==> config.mk <==
export PLATFORM = asap7
export DESIGN_NAME = write_back_regfile
export DESIGN_NICKNAME = d
export VERILOG_FILES = /design/src/rtl/write_back_regfile.sv
export SDC_FILE = /design/constraint.sdc
export NUM_CORES = 1
export LEC_CHECK = 0
export ABC_AREA = 1
export ABC_CLOCK_PERIOD_IN_PS = 820
export BUFFER_PORTS_ARGS = -buffer_cell BUFx2_ASAP7_75t_R
export CORE_MARGIN = 1
export CORE_UTILIZATION = 35
export CORNER = TC
export DETAILED_ROUTE_END_ITERATION = 8
export GPL_TIMING_DRIVEN = 0
export HOLD_SLACK_MARGIN = 10.0
export SLEW_MARGIN = 5
export SYNTH_ARGS = -nofsm -noshare
export SYNTH_HDL_FRONTEND = slang
export SYNTH_SLANG_ARGS = --single-unit
==> constraint.sdc <==
# times in ps, capacitances in fF
create_clock -name clock -period 820 [get_ports clock]
set_input_delay 82 -clock clock [delete_from_list [all_inputs] [get_ports clock]]
set_output_delay 82 -clock clock [all_outputs]
set_load 10 [all_outputs]
==> src/rtl/write_back_regfile.sv <==
// Write-back register file: selects ALU/memory/PC data into regs[dr], tracks {N,Z,P}, commit pulse, error flag and count.
// Define WB_BYPASS_EN to make read ports return same-cycle write data (write-through).
module write_back_regfile #(
  parameter int DATA_W   = 16,
  parameter int NUM_REGS = 8,
  parameter int NUM_RD   = 2,
  localparam int ADDR_W  = $clog2(NUM_REGS)
) (
  input  logic                     clock,
  input  logic                     reset,
  input  logic                     enable_writeback,
  input  logic [1:0]               W_Control,
  input  logic [DATA_W-1:0]        aluout,
  input  logic [DATA_W-1:0]        memout,
  input  logic [DATA_W-1:0]        pcout,
  input  logic [ADDR_W-1:0]        dr,
  input  logic [NUM_RD*ADDR_W-1:0] sr,
  output logic [NUM_RD*DATA_W-1:0] rd_data,
  output logic [2:0]               psr,
  output logic                     wb_valid,
  output logic                     wb_err,
  output logic [15:0]              wr_count
);

  logic [DATA_W-1:0] regs_q [NUM_REGS];
  logic [2:0]        psr_q, psr_d;
  logic              wb_valid_q, wb_valid_d;
  logic              wb_err_q, wb_err_d;
  logic [15:0]       wr_count_q, wr_count_d;
  logic [DATA_W-1:0] wb_data;
  logic              commit;

  function automatic logic [2:0] nzp_of(input logic [DATA_W-1:0] v);
    if (v[DATA_W-1])    return 3'b100;
    else if (v == '0)   return 3'b010;
    else                return 3'b001;
  endfunction

  always_comb begin
    wb_data = aluout;
    case (W_Control)
      2'd1:    wb_data = memout;
      2'd2:    wb_data = pcout;
      default: wb_data = aluout;
    endcase
  end

  // A reserved select never commits; it only raises the sticky error.
  assign commit = enable_writeback && (W_Control != 2'd3);

  always_comb begin
    psr_d      = psr_q;
    wr_count_d = wr_count_q;
    wb_err_d   = wb_err_q;
    wb_valid_d = commit;
    if (commit) begin
      psr_d      = nzp_of(wb_data);
      wr_count_d = wr_count_q + 16'd1;
    end
    if (enable_writeback && (W_Control == 2'd3)) wb_err_d = 1'b1;
  end

  always_ff @(posedge clock or posedge reset) begin
    if (reset) begin
      for (int i = 0; i < NUM_REGS; i++) regs_q[i] <= '0;
      psr_q      <= 3'b010;
      wb_valid_q <= 1'b0;
      wb_err_q   <= 1'b0;
      wr_count_q <= 16'd0;
    end else begin
      if (commit) regs_q[dr] <= wb_data;
      psr_q      <= psr_d;
      wb_valid_q <= wb_valid_d;
      wb_err_q   <= wb_err_d;
      wr_count_q <= wr_count_d;
    end
  end

  for (genvar k = 0; k < NUM_RD; k++) begin : g_rd
    logic [ADDR_W-1:0] idx;
    assign idx = sr[k*ADDR_W +: ADDR_W];
`ifdef WB_BYPASS_EN
    assign rd_data[k*DATA_W +: DATA_W] = (commit && (idx == dr)) ? wb_data : regs_q[idx];
`else
    assign rd_data[k*DATA_W +: DATA_W] = regs_q[idx];
`endif
  end

  assign psr      = psr_q;
  assign wb_valid = wb_valid_q;
  assign wb_err   = wb_err_q;
  assign wr_count = wr_count_q;

endmodule
# --- After elaboration in Yosys (flattened, before gate mapping) ---
# Index checks and enable logic that the tools add are counted.
word_totals:
  in_bits: 62
  wordCells: 40
  output_inout_bits: 53
  reg_bits: 149
op_classes:
  reduce_logical: 4
  order_cmp: 4
  n_mux: 12
  eq_ne: 4
  add_sub_neg: 1
  n_bitwise: 3
ops:
  columns: ["cell", "count"]
  rows:
  - ["128-bit bitwise mux", 1]
  - ["16-bit binary-select mux with 3-bit select", 2]
  - ["16-bit two-way mux", 5]
  - ["16-bit demux with 3-bit select", 1]
  - ["16-bit one-hot mux with 2 select lines", 1]
  - ["16-bit by 1-bit adder with 16-bit output (second input constant)", 1]
  - ["16-bit zero test", 1]
  - ["4-bit greater-or-equal comparator (second input constant)", 3]
  - ["3-bit NOT with 4-bit output", 3]
  - ["2-bit equality test (second input constant)", 2]
  - ["4-bit by 1-bit less-than comparator with 1-bit output (second input constant)", 1]
  - ["1-bit logical AND", 3]
  - ["3-bit two-way mux", 1]
  - ["2-bit by 1-bit equality test with 1-bit output (second input constant)", 1]
  - ["2-bit two-way mux", 1]
  - ["2-bit inequality test (second input constant)", 1]

# --- Depth between registers and ports, before layout ---
# Gate-level depths: netlist (run 1).
logic_depth:
  word_depth: 6
  mapped_depth: 11

# --- Least setup slack after synthesis (run 1) ---
# Ideal clock, no wire load.
synth_timing:
  path_type: "in2out"
  from: "in sr[0]"
  to: "out rd_data[10]"
  setup_slack_ps: 481.5
  cell_stages: 6
  n_path_buf: 1
  arrival_ps: 256.5
  path_cell_list: "INVx1 BUFx2 AO21x1 AO21x1 AO21x1 NAND2x1"
synth_between:
  elab_chain_len: 4
synth_rtl:
  columns: ["item", "line_no", "rtl"]
  rows:
  - ["start: declaration", "17", "input logic [NUM_RD*ADDR_W-1:0] sr,"]
  - ["3-bit NOT with 4-bit output (implied by the code)", "85", "assign rd_data[k*DATA_W +: DATA_W] = regs_q[idx];"]
  - ["16-bit binary-select mux with 3-bit select", "85", null]
  - ["16-bit two-way mux (implied by the code) (2 in series)", "85", null]
  - ["end: declaration", "18", "output logic [NUM_RD*DATA_W-1:0] rd_data,"]
# Every way passes these cells. The select of a mux whose other input is x is not followed.

# --- Final worst setup path (run 1) ---
layout_timing:
  from: "in sr[4]"
  to: "out rd_data[23]"
# Same word-level chain as after synthesis.

==> flow_summary.json, run 1 <==
{
  "syn2layout_area_growth_pct": 17.2,
  "path_clk_slew_ps": 15,
  "ys_types": 33,
  "worstPathMaxFanout": 10,
  "fin_ws_ps": 417,
  "drt_pre_antenna_iters": 6,
  "worst_clock_skew_ps": 5.38,
  "cts_buffer_depth": 2,
  "vias_per_cell": 7.15,
  "slew_viol_final": 0,
  "synth_area_um2": 144,
  "fin_util": 0.418,
  "clkPwrFrac": 0.239,
  "drc": 0,
  "clk_latency_ps": 87,
  "root_buffer": "BUFx4",
  "syn-instance-count": 1143,
  "grt-ovfl-total": 0,
  "finalCritPeriodShare": 0.491,
  "grt_setup_unrepaired": "no",
  "max_cap_violations": 0,
  "synth-seq-area-share": 0.391,
  "cts_tree": "done",
  "r2r_setup_slack_ps": 572,
  "ff2ff_path_depth": 6,
  "cts_hold_buf": 1,
  "hold_depth": 2,
  "yosys_register_bits": 149,
  "synth.area.top_cells": "DFFASRHQNx1 (39%), AO21x1 (21%), NAND2x1 (11%), OA21x2 (6.9%), NOR2x1 (4.8%)",
  "ant_nets": 0,
  "cts-buffers-inserted": 17,
  "hold_ws_ps": 17.6,
  "m3_length_mm": 2.00,
  "crit_type": "in2out",
  "core-area_um2": 405,
  "io_buffers": 110,
  "grt_pass1_wl_mm": 5.93,
  "setup_violations": 0,
  "crit_required_ps": 738,
  "ys_warn_count": 1,
  "start_util": 0.357,
  "dp_hpwl_mm": 3.05,
  "drt-m2-wl_mm": 1.53,
  "yosys.area.top_type": "DFFASRHQNx1",
  "min_period_ps": 403,
  "tns_ps": 0,
  "end_kind": "output pin",
  "totalWireLength_mm": 3.98,
  "avgRoutedWirePerCell_um": 2.51,
  "grt_pass1_vias": 10300,
  "drt_iter0_markers": 155,
  "ios": 115,
  "synth.avg_cell_area_um2": 0.126,
  "slew_headroom": 0.720,
  "gp_congestion": 0.587,
  "ir_drop_mv": 1.87,
  "rows": 74,
  "fmax_ghz": 2.48,
  "dieWidth_um": 22.3,
  "place_ws_ps": 420,
  "swShare": 0.375,
  "wl_m4_um": 346,
  "ctsResizeCount": 0,
  "final_nets": 1486,
  "dieArea_um2": 498,
  "htree_levels": 4,
  "hold_end": "wb_err",
  "worstReg2RegEnd": "wr_count[12]",
  "timing.final.hold_violations": 0,
  "vias": 11300,
  "worst_slew_pin_slew_ps": 89.7,
  "drive_above_1_share": 0.269,
  "min-delay-start": "enable_writeback",
  "hold_path.class": "in2reg",
  "switching_power_uw": 298,
  "startpoint_type": "input port",
  "p_seq_frac": 0.388,
  "r2r_start": "wr_count[1]",
  "p_per_area_nw_per_um2": 4690,
  "cellLeakagePower_uw": 0.116,
  "fp.dieH_um": 22.3,
  "netlist.area_leader.share": 0.391,
  "cts_sinks": 149,
  "cp.arrival_ps": 321,
  "fillCellCount": 2219,
  "postCtsSetupBuffers": 0,
  "diodes": 0,
  "status": "complete, no violations",
  "p_int_uw": 496,
  "comb_power_share": 0.373,
  "grt_max_degree": 50,
  "grt_util_all_layers": 0.0959
}
## per-stage QoR
step,cell area [µm²],std cells,total power [µW]
3_5_place_dp,165,1552,607
3_3_place_gp,163,1549,606
6_report,169,1584,794
4_1_cts,169,1584,796
5_1_grt,169,1584,818
2_1_floorplan,151,1291,553
## worst max-delay path by stage
stage | startpoint | to | slack (ps) | cells after the start
finish | sr[4] | rd_data[23] | 417 | 8
global route | sr[4] | rd_data[23] | 408 | 8
CTS | sr[4] | rd_data[24] | 419 | 8
detailed placement | sr[4] | rd_data[24] | 420 | 8
global placement | reset | psr[1] | -27 | 2
floorplan | reset | psr[1] | 171 | 1
## worst max-delay path: stages
cell and delay (ps):
BUFx2 16, INVx1 32, BUFx2 49, AO21x1 30, AO21x1 22, AO21x1 24
NAND2x1 17, BUFx2 40
## metal layers
metal	GRT usage	share of wire
M7	0	0
M6	0	0
M5	0.0196	0.026
M4	0.0240	0.087
M3	0.199	0.50
M2	0.223	0.38
## logic make-up after synthesis
kind of cell	count (synthesis)	synth area share
DFF	149	0.391
AOI/OAI and AO/OA	481	0.311
xor gates and xnor gates	11	0.0122
buffers and inverters	189	0.0810
other	1	0.000303
and+or+nand+nor	312	0.204
## cells in the mapped netlist, drive strengths merged
cell type / count
NAND2: 199
AO21: 355
NAND3: 1
OAI21: 1
OA21: 98
XOR2: 10
NOR2: 90
NOR3: 2
OAI22: 11
OR2: 1
AOI21: 5
XNOR2: 1
AND3: 4
INV: 113
AOI22: 11
BUF: 76
AND2: 7
OR3: 8
DFFASRHQN: 149
TIEHI: 1
## power by group through the flow
stage               logic, µW  clock network, µW  registers [µW]
CTS                       296                192             308
detailed placement        295                  0             312
global route              309                199             311
finish                    296                190             308
floorplan                 249                  0             304
global placement          292                  0             314
## flip-flops by register name, summed over array words and instances (netlist names)
signal,flops
psr,3
wb_err,1
wr_count,16
regs_q,128
wb_valid,1
## cell type report
type                       instances  area [µm²]  area share
multi-input combinational        804        76.2       0.450
sequential                       149        56.5       0.334
timing repair buffer             114        9.29      0.0549
buffer                            76        6.52      0.0385
tie                              149        6.52      0.0385
inverter                         113        5.23      0.0309
tap                              148        4.32      0.0255
clock buffer                      23        4.11      0.0243
clock inverter                     8       0.612     0.00362
## cells in the final DEF (no fill, tap or decap), types with 2 or more instances in the layout
cell type and instances:
AND2x2 6, AND3x1 3, AO21x1 354, AOI21x1 5
AOI22x1 11, BUFx10 16, BUFx2 171, BUFx24 2
BUFx3 8, BUFx4f 2, BUFx6f 8, BUFx8 3
DFFASRHQNx1 149, INVx1 101, INVx2 6, INVx3 11
INVx4 2, NAND2x1 180, NAND2x2 19, NOR2x1 79
NOR2x2 11, NOR3x1 2, OA21x2 98, OAI22x1 11
OR3x1 4, OR3x2 4, TIEHIx1 149, XOR2x2 10
Note: power is estimated with default switching activity, not from simulation.
==> inputs of run 2 (changes only) <==
--- a/config.mk
+++ b/config.mk
@@ -6,7 +6,7 @@
 export NUM_CORES = 1
 export LEC_CHECK = 0
 export ABC_AREA = 1
-export ABC_CLOCK_PERIOD_IN_PS = 820
+export ABC_CLOCK_PERIOD_IN_PS = 390
 export BUFFER_PORTS_ARGS = -buffer_cell BUFx2_ASAP7_75t_R
 export CORE_MARGIN = 1
 export CORE_UTILIZATION = 35
==> constraint.sdc (replaced) <==
# times in ps, capacitances in fF
create_clock -name clock -period 390 [get_ports clock]
set_input_delay 39 -clock clock [delete_from_list [all_inputs] [get_ports clock]]
set_output_delay 39 -clock clock [all_outputs]
set_load 10 [all_outputs]
==> flow_summary.json, run 2 (same netlist as run 1, synthesis figures left out) <==
{
  "core-area_um2": 405,
  "p_per_area_nw_per_um2": 9920,
  "finalCritPeriodShare": 0.851,
  "root_buffer": "BUFx4",
  "dieWidth_um": 22.3,
  "clk_latency_ps": 88,
  "fin_area_um2": 172,
  "end_kind": "output pin",
  "totalWireLength_mm": 4.05,
  "gp_congestion": 0.595,
  "largest_reg_flops": 128,
  "postCtsSetupBuffers": 0,
  "io_buffers": 110,
  "place_ws_ps": 76.3,
  "htree_levels": 4,
  "diodes": 0,
  "cts-buffers-inserted": 17,
  "startpoint_type": "flip-flop",
  "ctsResizeCount": 0,
  "final_common_cell": "AO21x1",
  "drt-m2-wl_mm": 1.58,
  "hold_path.class": "in2reg",
  "r2r_start": "wr_count[1]",
  "slew_headroom": 0.507,
  "grt_max_degree": 63,
  "cts_sinks": 149,
  "avgRoutedWirePerCell_um": 2.50,
  "drt_iter0_markers": 231,
  "drc": 0,
  "crit_required_ps": 351,
  "vias_per_cell": 7.06,
  "grt_pass1_vias": 10500,
  "rows": 74,
  "regMostFlops": "regs_q",
  "drive_above_1_share": 0.288,
  "ant_nets": 0,
  "slew_viol_final": 0,
  "m3_length_mm": 2.03,
  "dp_hpwl_mm": 3.07,
  "worst_slew_pin_slew_ps": 158,
  "fin_ws_ps": 58.2,
  "grt_util_all_layers": 0.0974,
  "critical_path.startpoint": "regs_q[56]",
  "finalNonFillerCells": 1623,
  "fp.dieH_um": 22.3,
  "status": "complete, no violations",
  "path_clk_slew_ps": 17,
  "cellLeakagePower_uw": 0.119,
  "cp.arrival_ps": 293,
  "final_nets": 1526,
  "wl_m4_um": 334,
  "ir_drop_mv": 3.15,
  "worstPathMaxFanout": 3,
  "max_cap_violations": 0,
  "cts_tree": "done",
  "start_util": 0.357,
  "layout_common_cells": "AO21x1 (354), BUFx2 (209), NAND2x1 (180)",
  "fmax_ghz": 3.01,
  "crit_type": "reg2out",
  "timing.final.hold_violations": 0,
  "grt_pass1_wl_mm": 6.02,
  "drt_pre_antenna_iters": 4,
  "worst_clock_skew_ps": 4.85,
  "grt-ovfl-total": 0,
  "fillCellCount": 2197,
  "dieArea_um2": 498,
  "cts_hold_buf": 39,
  "dp.cells": 1551,
  "postPlaceCellArea_um2": 164,
  "setup_violations": 0,
  "fin_util": 0.426,
  "syn2layout_area_growth_pct": 19.3,
  "grt_setup_unrepaired": "no",
  "min_period_ps": 332,
  "min-delay-start": "aluout[9]",
  "cts_buffer_depth": 2,
  "vias": 11500,
  "ios": 115
}
## run 2: changes by cell type in the layout (fill, tap and decap cells not counted)
cell and delta:
INVx4 +2, BUFx10 +2, BUFx8 +2, BUFx2 +38, INVx3 -4, BUFx16f -1
## run 2: per-stage QoR
stage / setup TNS (ps) / hold slack (ps) / power [µW]
final: 0 / 14.0 / 1710
after global routing: 0 / 11.4 / 1760
after CTS: 0 / 10.1 / 1710
after detailed placement: 0 / 56.7 / 1280
after global placement: -47.9 / 58.0 / 1270
after floorplan: 0 / 46.2 / 1160
## run 2: per-layer routing
| layer | global-route usage | share of wire | vias to the layer above |
|---|---|---|---|
| M6 | 0 | 0.00025 | 0 |
| M3 | 0.202 | 0.50 | 712 |
| M2 | 0.228 | 0.39 | 6368 |
| M4 | 0.0222 | 0.082 | 116 |
| M5 | 0.0216 | 0.027 | 2 |
| M7 | 0 | 0 | - |
| M1 | - | - | 4259 |
## run 2: worst paths after layout
path | slack, ps | cells after the start | end
max | 58 | 5 | rd_data[8]
min | 14 | 4 | regs_q[57]
max reg2reg | 141 | 6 | wr_count[12]
min reg2reg | 59 | 1 | wr_count[11]
max in group asynchronous | 289 | 6 | regs_q[52]
min in group asynchronous | 29 | 6 | regs_q[96]
## run 2: critical path, cell delays in order (launching register included)
cell         delay [ps]
DFFASRHQNx1          69
AO21x1               27
AO21x1               22
AO21x1               26
NAND2x1              18
BUFx2                41
## run 2: final cells by class
cell class | instances | area, µm² | share of cell area
inverters | 113 | 5.25 | 0.0304
multi-input cells | 804 | 76.2 | 0.442
plain buffers | 76 | 6.52 | 0.0378
clock buffers | 24 | 4.65 | 0.0270
flip-flops and latches | 149 | 56.5 | 0.328
clock inverters | 6 | 0.481 | 0.00279
tie cells | 149 | 6.52 | 0.0378
well taps | 148 | 4.32 | 0.0250
repair buffers | 154 | 12.0 | 0.0693
## run 2: power by group
part           leakage [µW]  internal (µW)  switching [µW]
combinational        0.0849            284             348
clock               0.00738            249             181
sequential           0.0271            545             104
total                 0.119           1080             632
